**config.mk**
```make
export PLATFORM = asap7
export DESIGN_NAME = wb_writeback
export DESIGN_NICKNAME = d
export VERILOG_FILES = /design/src/rtl/wb_writeback.sv
export SDC_FILE = /design/constraint.sdc
export NUM_CORES = 1
export LEC_CHECK = 0
export BUFFER_PORTS_ARGS = -buffer_cell BUFx4_ASAP7_75t_R
export CAP_MARGIN = 0
export CORE_MARGIN = 2
export CORE_UTILIZATION = 30
export CORNER = BC
export CTS_CLUSTER_DIAMETER = 30
export DETAILED_ROUTE_END_ITERATION = 8
export SLEW_MARGIN = 25
export SYNTH_ARGS = -nofsm -noshare
export SYNTH_HDL_FRONTEND = slang
export SYNTH_SLANG_ARGS = --single-unit
```
**constraint.sdc**
```tcl
# times in ps, capacitances in fF
create_clock -name clk -period 430 [get_ports clk]
set_clock_uncertainty 10 [all_clocks]
set_input_delay 107.5 -clock clk [delete_from_list [all_inputs] [get_ports clk]]
set_output_delay 107.5 -clock clk [all_outputs]
set_load 2 [all_outputs]
```
**src/rtl/wb_writeback.sv**
```systemverilog
// Write-back stage of the five-stage pipeline: MEM/WB latch, result select,
// register-file write port, decode-stage bypass selects and retired-instruction count.
module wb_writeback #(
   parameter int DATA_W   = 32,
   parameter int REG_AW   = 5,
   parameter int RETIRE_W = 32
) (
   input  logic                clk,
   input  logic                rst,
   input  logic                stall,
   input  logic                flush,
   input  logic                mem_valid,
   input  logic [1:0]          mem_wb,
   input  logic [DATA_W-1:0]   mem_rdata,
   input  logic [DATA_W-1:0]   mem_alu,
   input  logic [REG_AW-1:0]   mem_writereg,
   input  logic [REG_AW-1:0]   id_rs,
   input  logic [REG_AW-1:0]   id_rt,
   output logic                RegWrite,
   output logic [REG_AW-1:0]   MEM_WB_Writereg,
   output logic [DATA_W-1:0]   MEM_WB_Writedata,
   output logic                fwd_a,
   output logic                fwd_b,
   output logic [RETIRE_W-1:0] retired
);

   logic                valid_q;
   logic [1:0]          wb_q;
   logic [DATA_W-1:0]   rdata_q;
   logic [DATA_W-1:0]   alu_q;
   logic [REG_AW-1:0]   reg_q;
   logic [RETIRE_W-1:0] retired_q;

   always_ff @(posedge clk or posedge rst) begin
      if (rst) begin
         valid_q   <= 1'b0;
         wb_q      <= 2'b00;
         rdata_q   <= '0;
         alu_q     <= '0;
         reg_q     <= '0;
         retired_q <= '0;
      end else begin
         // The held instruction leaves WB whenever the latch is not held,
         // including a flush that overrides a stall.
         if (valid_q && (!stall || flush))
            retired_q <= retired_q + RETIRE_W'(1);
         if (flush) begin
            valid_q <= 1'b0;
         end else if (!stall) begin
            valid_q <= mem_valid;
            wb_q    <= mem_wb;
            rdata_q <= mem_rdata;
            alu_q   <= mem_alu;
            reg_q   <= mem_writereg;
         end
      end
   end

   // $0 is hardwired to zero, so writes there (and bypasses from them) are dropped.
   assign RegWrite         = valid_q & wb_q[1] & (reg_q != '0);
   assign MEM_WB_Writereg  = reg_q;
   assign MEM_WB_Writedata = wb_q[0] ? rdata_q : alu_q;
   assign fwd_a            = RegWrite & (reg_q == id_rs);
   assign fwd_b            = RegWrite & (reg_q == id_rt);
   assign retired          = retired_q;

endmodule

```
-- Word-level counts from Yosys, hierarchy flattened
Cells that the tools add are included.
- add/sub/neg operators: 1
- multipliers: 0
- div/mod/pow operators: 0
- $lt $le $gt $ge: 0
- equality and inequality tests: 3
- shift operators: 0
- multiplexer cells: 3
- bitwise logic cells: 6
- reduce and logical (&&, ||, !) cells: 5
- operators with widths (cell ; count):
    32-bit by 1-bit adder with 32-bit output, second input constant ; 1
    32-bit two-way mux ; 1
    5-bit equality test ; 2
    5-bit nonzero test ; 1
    1-bit bitwise AND ; 4
    1-bit two-way mux ; 2
    2-bit by 1-bit inequality test with 1-bit output, second input constant ; 1
    1-bit inverter ; 2
    2-bit AND reduction ; 1
    1-bit logical AND ; 1
    1-bit zero test ; 1
    1-bit logical OR ; 1
- flip-flop bits (word level): 104
- bits in latches: 0
- RAM bits: 0
- ROM bits: 0
- bits of input ports: 86
- output and inout port bits: 72
- word-level logic and storage cells: 24
- memories kept: 0

-- Depth between registers and ports, before layout
Gate-level depths: netlist of run 1.
- word-level depth: 3
- depth in mapped cells: 7
- mapped depth without buffers: 6

-- Worst setup path before layout of run 1
Ideal clock, no wire load.
- path kind: input -> register
- start: input port flush
- end: register retired_q[27], in the netlist retired[27]
- setup time: 15.3 ps
- data arrival time: 281.5 ps
- data required time: 404.7 ps
- slack: 123.2 ps
- stages on the path: 7
- path buffers: 1
- path through: INVx1 > AO21x2 > OR4x2 > OR5x1 > BUFx6f > OR5x1 > XNOR2x1
- cells in the longest elaborated chain, start to end: 2
- RTL lines (item ; RTL line ; source):
    start: declaration ; 11 ; input logic flush,
    1-bit logical OR ; 45 ; if (valid_q && (!stall || flush))
    1-bit logical AND ; 45 ;
    end signal: assignment ; 46 ; retired_q <= retired_q + RETIRE_W'(1);
    end: declaration ; 32 ; logic [RETIRE_W-1:0] retired_q;
No other way between the ends.
A chain may end at the register's enable or synchronous reset.

-- Worst setup path in the final report of run 1
- start: register wb_q[0]
- end: output port MEM_WB_Writedata[21]
- cells in the longest elaborated chain, start to end: 1
- RTL lines (item ; RTL line ; source):
    start: declaration ; 28 ; logic [1:0] wb_q;
    start signal: assignment ; 51 ; wb_q <= mem_wb;
    32-bit two-way mux ; 62 ; assign MEM_WB_Writedata = wb_q[0] ? rdata_q : alu_q;
    end: declaration ; 21 ; output logic [DATA_W-1:0] MEM_WB_Writedata,
No other way between the ends.

==> results_dict.tcl, run 1 <==
set metrics [dict create \
    maximum_number_of_pins_on_one_net_before_global_route_repair 53 \
    synth.avg_cell_area_sq_um 0.150 \
    post_synth_inst_count 504 \
    whs_ps 32.0 \
    drt_drc_violations_left 0 \
    synth_top_area_share_pct 52.1 \
    finish.cell_count_without_fillers 880 \
    dp.final_hpwl_mm 1.29 \
    regToRegSetupSlack_ps 143 \
    synth_cell_type_count 24 \
    detail_route.first_pass.iterations 4 \
    max-vdd-ir-drop_uv 2270 \
    antenna_left 0 \
    post_synth_fa_ha_maj_area_fraction_pct 0 \
    overall_global_routing_resource_usage_pct 5.16 \
    layout_filler_cell_count 1258 \
    antennaDiodeCount 0 \
    die_h_um 19.9 \
    reg2reg_from "retired[5]" \
    floorplan.die_area_sq_um 395 \
    routed_via_density 5.89 \
    critical_path.endpoint_type "primary output" \
    ys.warnings.count 1 \
    timing_worst_slew_pin_value_ps 185 \
    setup.worst_path.class "flip-flop to primary output" \
    mostFrequentLayoutCell "BUFx4_ASAP7_75t_R" \
    cts.sinks 104 \
    timing.final.crit_share_pct 79.2 \
    timing.critical_path.slowest_cell_delay_ps 45 \
    fmax_ghz 2.94 \
    fraction_of_the_mapped_netlist_area_in_compound_gates_pct 15.5 \
    layout.area.seq_sq_um 39.4 \
    floorplan.initialDensity_pct 30.6 \
    num_io_pins 158 \
    placement.io_buffers 157 \
    cts_root_buffer "BUFx4_ASAP7_75t_R" \
    unrepaired_setup_endpoints_after_global_routing "no" \
    fp.coreArea_sq_um 248 \
    synthXorXnorAreaFrac_pct 7.51 \
    die_width_um 19.9 \
    synth_area_leader_cell "DFFASRHQNx1_ASAP7_75t_R" \
    cts_hold_buffers 0 \
    clk_pin_slew_ps 24 \
    place_area_sq_um 98.7 \
    cts_tree "done" \
    hold_wc_startpoint "retired[31]" \
    cellLeakagePower_uw 0.0547 \
    cts_post_setup_buffers_inserted 0 \
    synth_comb_area_leader "simple AND/OR/NAND/NOR gates" \
    critical_path_depth 4 \
    max_cap_viol_count 0 \
    timing.slew.headroom_pct 42.1 \
    grt_pass1_wl_mm 2.57 \
    tritoncts.num_buffers 9 \
    min_period_ps 340 \
    postLayoutCellArea_sq_um 100 \
    routedWlPerCell_um 1.92 \
    number_of_placed_instances_taps_included 864 \
    synth_seq_cells 104 \
    totalWireLength_mm 1.69 \
    vias 5179 \
    timing.critical_path.required_ps 313 \
    worst_setup_path_endpoint "MEM_WB_Writedata[21]" \
    yosys.area_share.simple_pct 18.0 \
    clk_buf_depth 2 \
    rows 58 \
    cpLargestDelayFamily "buffers and inverters" \
    timing.critical_path.cells "BUFx3 > NAND2x1 > OA21x2 > BUFx4" \
    mostFrequentLayoutCells "BUFx4_ASAP7_75t_R, DFFASRHQNx1_ASAP7_75t_R, TIEHIx1_ASAP7_75t_R" \
    drt_iter0_drc 118 \
    h-tree-depth 3 \
    finalHoldViolCount 0 \
    synth.cell_area_sq_um 75.7 \
    drive_gt1_share_pct 44.8 \
    path_max_fanout 46 \
    worst_r2r_path_depth 5 \
    ys_top_cells_by_area "DFFASRHQNx1_ASAP7_75t_R, OA21x2_ASAP7_75t_R, NAND2x1_ASAP7_75t_R, INVx1_ASAP7_75t_R, XNOR2x2_ASAP7_75t_R" \
    setup_viol_count_final 0 \
    insertion_delay_ps 51 \
    type_of_the_most_critical_hold_path "flip-flop to flip-flop" \
    syn2layout_area_growth_pct 32.5 \
    cellPowerDensity_nw_per_um2 9670 \
    timing.rr.end "retired[22]" \
    worstSetupStartpointType "flip-flop" \
    first_global_vias 4660 \
    grt_remaining_overflow 0 \
    slew_viol_final 0 \
    start_point_of_the_critical_path "wb_q[0]" \
    gp_congestion 0.521 \
    crit_buf_inv 2 \
    design.final.nets 845 \
    timing.critical_path.arrival_ps 223 \
    run_status "finished clean" \
    ys_seq_area_share_pct 52.1 \
    worst_path_max_delay_cell "DFFASRHQNx1_ASAP7_75t_R" \
    multiInputGateArea_sq_um 31.1 \
    totalNegativeSetupSlack_ps 0 \
    cts.repair.resized 0 \
]
## routing by layer
layer  routed length, um  up-vias  track usage (%)
M1                     -     1976                -
M2                   664     2824             11.7
M3                   685      285             8.63
M4                   203       94             2.79
M5                   138        0             2.67
M6                     0        0                0
M7                     0        -                0
## cells by family (layout without fill, tap and decap cells)
| kind of cell | count (synthesis) | in the layout |
|---|---|---|
| other | 1 | 104 |
| flip-flops | 104 | 104 |
| XOR/XNOR | 35 | 35 |
| AO/OA/AOI/OAI | 114 | 114 |
| AND/OR/NAND/NOR | 150 | 150 |
| buffers and inverters | 100 | 257 |
## metrics by stage
step	power, uW	util, %	setup WS (ps)
final	970	40.5	89.5
after global routing	1010	40.5	79.3
after CTS	983	40.5	93.3
after detailed placement	785	39.8	79.4
after global placement	784	39.8	79.6
after floorplan	661	-	121
## synthesized netlist by cell type
| cell type | n |
|---|---|
| AO21x2_ASAP7_75t_R | 1 |
| AND3x1_ASAP7_75t_R | 2 |
| AND2x2_ASAP7_75t_R | 9 |
| OR4x1_ASAP7_75t_R | 9 |
| NOR2x1_ASAP7_75t_R | 1 |
| OR3x1_ASAP7_75t_R | 8 |
| XNOR2x1_ASAP7_75t_R | 5 |
| OR4x2_ASAP7_75t_R | 5 |
| OA211x2_ASAP7_75t_R | 1 |
| BUFx6f_ASAP7_75t_R | 1 |
| OR5x1_ASAP7_75t_R | 2 |
| INVx1_ASAP7_75t_R | 74 |
| XNOR2x2_ASAP7_75t_R | 20 |
| OR3x4_ASAP7_75t_R | 3 |
| XOR2x2_ASAP7_75t_R | 10 |
| TIEHIx1_ASAP7_75t_R | 1 |
| DFFASRHQNx1_ASAP7_75t_R | 104 |
| OAI21x1_ASAP7_75t_R | 7 |
| AND4x1_ASAP7_75t_R | 2 |
| OR2x2_ASAP7_75t_R | 6 |
| NAND2x1_ASAP7_75t_R | 103 |
| BUFx2_ASAP7_75t_R | 25 |
| OA21x2_ASAP7_75t_R | 103 |
| AO21x1_ASAP7_75t_R | 2 |
## where the power goes
part / leakage [uW] / switching, uW / internal (uW)
clock network: 0.00124 / 127 / 72.4
registers: 0.0128 / 49.9 / 384
logic: 0.0407 / 135 / 202
## layout make-up
type                       count  area share (%)
inverter                      74            3.24
tap                          116            3.37
clock buffer                  11            1.16
sequential                   104            39.3
multi-input combinational    299            31.0
timing repair buffer         167            17.0
clock inverter                 5           0.465
tie                          104            4.53
## registers in the layout, indices dropped and copies added (netlist names)
name             count
MEM_WB_Writereg      5
alu_q               32
rdata_q             32
retired             32
valid_q              1
wb_q                 2
## worst reg2reg max path, stage delays in order, from the launching register on
cell and delay [ps]:
DFFASRHQNx1_ASAP7_75t_R 55, OR4x2_ASAP7_75t_R 41, OR4x2_ASAP7_75t_R 40, OR5x1_ASAP7_75t_R 62, OR3x4_ASAP7_75t_R 44, XNOR2x2_ASAP7_75t_R 22
## worst min path at each step
| stage | endpoint | slack, ps | cells past startpoint |
|---|---|---|---|
| after global placement | retired[31] | 32 | 2 |
| final | retired[31] | 32 | 2 |
| after global routing | retired[31] | 34 | 2 |
| after floorplan | retired[31] | 35 | 2 |
| after detailed placement | retired[31] | 32 | 2 |
| after CTS | retired[31] | 33 | 2 |
No activity file was read; power rests on OpenSTA's default activity.
==> run 2: changes to the inputs <==
==> constraint.sdc (replaced) <==
# times in ps, capacitances in fF
create_clock -name clk -period 300 [get_ports clk]
set_clock_uncertainty 10 [all_clocks]
set_input_delay 75 -clock clk [delete_from_list [all_inputs] [get_ports clk]]
set_output_delay 75 -clock clk [all_outputs]
set_load 2 [all_outputs]
==> run 2 against run 1 <==
Compared with the run above: critical path depth increased by 1; combinational power increased by 45%; global-route usage increased by 0.050 points; via count decreased by 1.6%; sequential share of layout area decreased by 0.39 points; power increased by 46%; sequential power increased by 43%; sequential cell count unchanged; worst setup slack got worse by 78 ps; utilization increased by 0.41 points; wire length about the same; critical endpoint is now fwd_b; largest cell class unchanged.
==> results_dict.tcl, run 2 (synthesized netlist as in run 1, its figures left out) <==
set metrics [dict create \
    routedLengthm2_um 669 \
    route.m4.wl_um 201 \
    insertion_delay_ps 52 \
    fp.coreArea_sq_um 248 \
    min_period_ps 288 \
    mostFrequentLayoutCell "BUFx4_ASAP7_75t_R" \
    layout.area.seq_sq_um 39.4 \
    timing.critical_path.required_ps 215 \
    maximum_number_of_pins_on_one_net_before_global_route_repair 34 \
    power.clock.fraction_pct 21.6 \
    max-vdd-ir-drop_uv 3320 \
    type_of_the_most_critical_hold_path "input port to flip-flop" \
    timing.slew.headroom_pct 59.0 \
    power.net_switching_uw 450 \
    grt_remaining_overflow 0 \
    clk_pin_slew_ps 25 \
    routedWlPerCell_um 1.91 \
    cts_root_buffer "BUFx4_ASAP7_75t_R" \
    mostFrequentLayoutCells "BUFx4_ASAP7_75t_R, DFFASRHQNx1_ASAP7_75t_R, TIEHIx1_ASAP7_75t_R" \
    cts_post_setup_buffers_inserted 0 \
    finalHoldViolCount 0 \
    floorplan.die_area_sq_um 395 \
    gp_congestion 0.521 \
    preCtsSetupSlack_ps 5.34 \
    tritoncts.num_buffers 9 \
    overall_global_routing_resource_usage_pct 5.21 \
    cts_hold_buffers 0 \
    run_status "finished clean" \
    clk_buf_depth 2 \
    rows 58 \
    h-tree-depth 3 \
    placement.io_buffers 157 \
    antennaDiodeCount 0 \
    cts.sinks 104 \
    antenna_left 0 \
    drt_iter0_drc 100 \
    detail_route.first_pass.iterations 4 \
    m3RoutedLength_um 695 \
    internal-power_uw 963 \
    cellPowerDensity_nw_per_um2 13900 \
    drt_drc_violations_left 0 \
    drive_gt1_share_pct 45.3 \
    totalWireLength_mm 1.69 \
    syn2layout_area_growth_pct 33.8 \
    max_cap_viol_count 0 \
    cts.repair.resized 0 \
    routed_via_density 5.74 \
    fmax_ghz 3.47 \
    timing_worst_slew_pin_value_ps 131 \
    vias 5094 \
    totalNegativeSetupSlack_ps 0 \
    grt_pass1_wl_mm 2.61 \
    unrepaired_setup_endpoints_after_global_routing "no" \
    cts_tree "done" \
    num_io_pins 158 \
    setup.worst_path.class "flip-flop to primary output" \
    die_h_um 19.9 \
    pwr-share-comb_pct 34.4 \
    floorplan.initialDensity_pct 30.6 \
    timing.critical_path.arrival_ps 203 \
    first_global_vias 4774 \
    multiInputGateArea_sq_um 31.1 \
    slew_viol_final 0 \
    setup_viol_count_final 0 \
    layout_filler_cell_count 1243 \
    switching_share_pct 31.8 \
    cellLeakagePower_uw 0.0560 \
    worstSetupStartpointType "flip-flop" \
    timing.final.crit_share_pct 96.1 \
    path_max_fanout 4 \
    design.final.nets 852 \
    die_width_um 19.9 \
    final_critical_path_setup_slack_ps 11.8 \
    power.sequential.fraction_pct 43.9 \
    dp.final_hpwl_mm 1.34 \
    critical_path.endpoint_type "primary output" \
]
## run 2: cell types whose count changed in the layout (fill, tap and decap cells not counted)
cell                change
BUFx12_ASAP7_75t_R      +1
BUFx3_ASAP7_75t_R       +3
INVx5_ASAP7_75t_R       -1
INVx4_ASAP7_75t_R       +2
BUFx6f_ASAP7_75t_R      +4
INVx3_ASAP7_75t_R       -1
BUFx2_ASAP7_75t_R       -1
## run 2: worst max-delay path, stage by stage (launching register included)
cell and delay (ps):
DFFASRHQNx1_ASAP7_75t_R 57, INVx1_ASAP7_75t_R 13, OR4x1_ASAP7_75t_R 26, OA211x2_ASAP7_75t_R 25
AND4x1_ASAP7_75t_R 13, BUFx4_ASAP7_75t_R 19
## run 2: final timing paths
kind,start,end,slack (ps),depth (start not counted)
max,MEM_WB_Writereg[0],fwd_b,12,5
max in group asynchronous,rst,MEM_WB_Writereg[2],169,3
max reg2reg,retired[5],retired[27],38,6
min in group asynchronous,rst,alu_q[20],37,2
min,mem_rdata[19],rdata_q[19],31,2
min reg2reg,retired[31],retired[31],32,2
## run 2: layer usage
layer / track usage, % / vias to the layer above / part of all wire (%)
M7: 0 / - / 0
M6: 0 / 0 / 0
M5: 2.38 / 0 / 7.4
M4: 3.19 / 91 / 12
M3: 8.71 / 251 / 41
M2: 11.7 / 2760 / 40
M1: - / 1992 / -
## run 2: through the flow
stage                     power (uW)  cell area [sq um]  util [%]  cells  hold WS (ps)
after floorplan                  947               80.2         -    607          35.2
after global placement          1130               99.5      40.2    871          32.0
after detailed placement        1130               99.5      40.2    871          32.3
after CTS                       1430                101      40.9    887          28.5
after global routing            1470                101      40.9    887          26.5
final                           1410                101      40.9    887          30.8
## run 2: layout make-up
cell class / instances / share of cell area [%]
clock inverters: 5 / 0.460
flip-flops and latches: 104 / 38.9
tie cells: 104 / 4.49
well taps: 116 / 3.34
repair buffers: 174 / 17.6
multi-input cells: 299 / 30.7
clock buffers: 11 / 1.31
inverters: 74 / 3.21
## run 2: power by group through the flow
stage	Combinational (uW)	Sequential (uW)	Clock [uW]
floorplan	316	631	0
global placement	492	635	0
detailed placement	493	636	0
CTS	495	622	316
global route	513	627	328
finish	487	621	306
==> run 3: changes to the inputs <==
--- a/config.mk
+++ b/config.mk
@@ -7,7 +7,7 @@
 export LEC_CHECK = 0
 export BUFFER_PORTS_ARGS = -buffer_cell BUFx4_ASAP7_75t_R
 export CAP_MARGIN = 0
-export CORE_MARGIN = 2
+export CORE_MARGIN = 1
 export CORE_UTILIZATION = 30
 export CORNER = BC
 export CTS_CLUSTER_DIAMETER = 30
==> run 3 against run 2 <==
Compared with the run above: fmax fell by 0.93%; register-to-register slack better by 4 ps; sequential cell count stayed put; first-iteration DRC count fell by 26%; sequential power hardly changed; utilization is 0.11 points higher; wire length decreased by 7.7%; largest power group unchanged; highest routed layer unchanged.
==> results_dict.tcl, run 3 (synthesized netlist as in run 1, its figures left out) <==
set metrics [dict create \
    run_status "finished clean" \
    cts.repair.resized 0 \
    setup.worst_path.class "flip-flop to primary output" \
    finalHoldViolCount 0 \
    gp_congestion 0.516 \
    syn2layout_area_growth_pct 34.2 \
    routedWlPerCell_um 1.76 \
    floorplan.initialDensity_pct 30.6 \
    antennaDiodeCount 0 \
    unrepaired_setup_endpoints_after_global_routing "no" \
    num_io_pins 158 \
    critical_path.endpoint_type "primary output" \
    grt_remaining_overflow 0 \
    whs_ps 30.1 \
    timing.critical_path.slowest_cell_delay_ps 49 \
    routed_via_density 5.82 \
    max-vdd-ir-drop_uv 3760 \
    floorplan.die_area_sq_um 320 \
    timing.critical_path.required_ps 215 \
    timing.critical_path.arrival_ps 206 \
    layout_filler_cell_count 1224 \
    power.sequential.fraction_pct 44.0 \
    cellPowerDensity_nw_per_um2 13900 \
    cts_hold_buffers 0 \
    multiInputGateArea_sq_um 31.1 \
    setup_viol_count_final 0 \
    die_h_um 17.9 \
    cts.sinks 104 \
    timing.critical_path.cells "BUFx6f > NAND2x1 > OA21x2 > BUFx4" \
    max_cap_viol_count 0 \
    vias 5148 \
    dp.final_hpwl_mm 1.18 \
    type_of_the_most_critical_hold_path "input port to flip-flop" \
    totalNegativeSetupSlack_ps 0 \
    placement.io_buffers 157 \
    detail_route.first_pass.iterations 3 \
    timing.final.crit_share_pct 97.0 \
    fmax_ghz 3.44 \
    cpLargestDelayFamily "flip-flops" \
    power.net_switching_uw 459 \
    min_period_ps 291 \
    cts_root_buffer "BUFx4_ASAP7_75t_R" \
    fp.coreArea_sq_um 248 \
    power.clock.fraction_pct 21.6 \
    worst_path_max_delay_cell "DFFASRHQNx1_ASAP7_75t_R" \
    overall_global_routing_resource_usage_pct 5.99 \
    drt_drc_violations_left 0 \
    switching_share_pct 32.5 \
    mostFrequentLayoutCell "BUFx4_ASAP7_75t_R" \
    antenna_left 0 \
    slew_viol_final 0 \
    die_width_um 17.9 \
    mostFrequentLayoutCells "BUFx4_ASAP7_75t_R, DFFASRHQNx1_ASAP7_75t_R, TIEHIx1_ASAP7_75t_R" \
    timing.slew.headroom_pct 68.1 \
    clk_buf_depth 2 \
    totalWireLength_mm 1.56 \
    grt_pass1_wl_mm 2.48 \
    tritoncts.num_buffers 9 \
    cts_tree "done" \
    path_max_fanout 46 \
    layout.area.seq_sq_um 39.4 \
    cts_post_setup_buffers_inserted 0 \
    crit_buf_inv 2 \
    pwr-share-comb_pct 34.4 \
    clk_pin_slew_ps 27 \
    maximum_number_of_pins_on_one_net_before_global_route_repair 47 \
    internal-power_uw 952 \
    timing_worst_slew_pin_value_ps 102 \
    first_global_vias 4884 \
    design.final.nets 850 \
    insertion_delay_ps 51 \
    drive_gt1_share_pct 45.1 \
    regToRegSetupSlack_ps 42 \
    h-tree-depth 3 \
    drt_iter0_drc 74 \
    rows 58 \
    worstSetupStartpointType "flip-flop" \
    cellLeakagePower_uw 0.0560 \
]
-- run 3: cell types whose count changed in the layout (fill, tap and decap cells not counted) --
cell,change
CKINVDCx5p33_ASAP7_75t_R,+1
BUFx8_ASAP7_75t_R,-1
INVx3_ASAP7_75t_R,+2
CKINVDCx6p67_ASAP7_75t_R,+1
INVx4_ASAP7_75t_R,-3
BUFx3_ASAP7_75t_R,-3
BUFx6f_ASAP7_75t_R,+1
-- run 3: power groups by stage --
stage               logic, uW  registers [uW]  clock network (uW)
floorplan                 316             631                   0
global placement          488             635                   0
detailed placement        489             635                   0
CTS                       491             622                 314
global route              508             628                 330
finish                    485             621                 305
-- run 3: metrics by stage --
| step | total power [uW] | std cells | setup WS [ps] | instance area [sq um] | utilization, % |
|---|---|---|---|---|---|
| floorplan | 947 | 607 | 23.7 | 80.2 | - |
| global placement | 1120 | 869 | 7.15 | 99.4 | 40.1 |
| detailed placement | 1120 | 869 | 6.41 | 99.4 | 40.1 |
| CTS | 1430 | 885 | 9.12 | 102 | 41.0 |
| global route | 1470 | 885 | 2.76 | 102 | 41.0 |
| finish | 1410 | 885 | 9.08 | 102 | 41.0 |
-- run 3: metal layers --
metal | routed length, um | global-route usage, % | part of all wire, % | up-vias
M7 | 0 | 0 | 0 | -
M6 | 0 | 0 | 0 | 0
M5 | 91 | 2.62 | 5.8 | 0
M4 | 132 | 2.26 | 8.5 | 100
M3 | 672 | 10.5 | 43 | 263
M2 | 666 | 14.4 | 43 | 2798
M1 | - | - | - | 1987
-- run 3: path summary, 6_finish.rpt --
| path | to | from | depth (start not counted) |
|---|---|---|---|
| worst max-delay path | MEM_WB_Writedata[24] | wb_q[0] | 4 |
| worst min-delay path | rdata_q[20] | mem_rdata[20] | 2 |
| worst max register to register | retired[25] | retired[5] | 6 |
| worst min register to register | retired[31] | retired[31] | 2 |
| max in group asynchronous | rdata_q[8] | rst | 3 |
| min in group asynchronous | retired[29] | rst | 2 |
-- run 3: layout make-up --
| class | instances | area share [%] |
|---|---|---|
| Clock buffer | 10 | 1.13 |
| Multi-Input combinational cell | 299 | 30.6 |
| Inverter | 74 | 3.20 |
| Timing Repair Buffer | 172 | 17.5 |
| Tie cell | 104 | 4.48 |
| Sequential cell | 104 | 38.8 |
| Tap cell | 116 | 3.33 |
| Clock inverter | 6 | 1.00 |
-- run 3: worst reg2reg max path, stage by stage (launching register included) --
cell and delay (ps):
DFFASRHQNx1_ASAP7_75t_R 55, OR4x2_ASAP7_75t_R 41, OR4x2_ASAP7_75t_R 32, OR5x1_ASAP7_75t_R 42, BUFx6f_ASAP7_75t_R 21, OR3x1_ASAP7_75t_R 24
XNOR2x2_ASAP7_75t_R 22
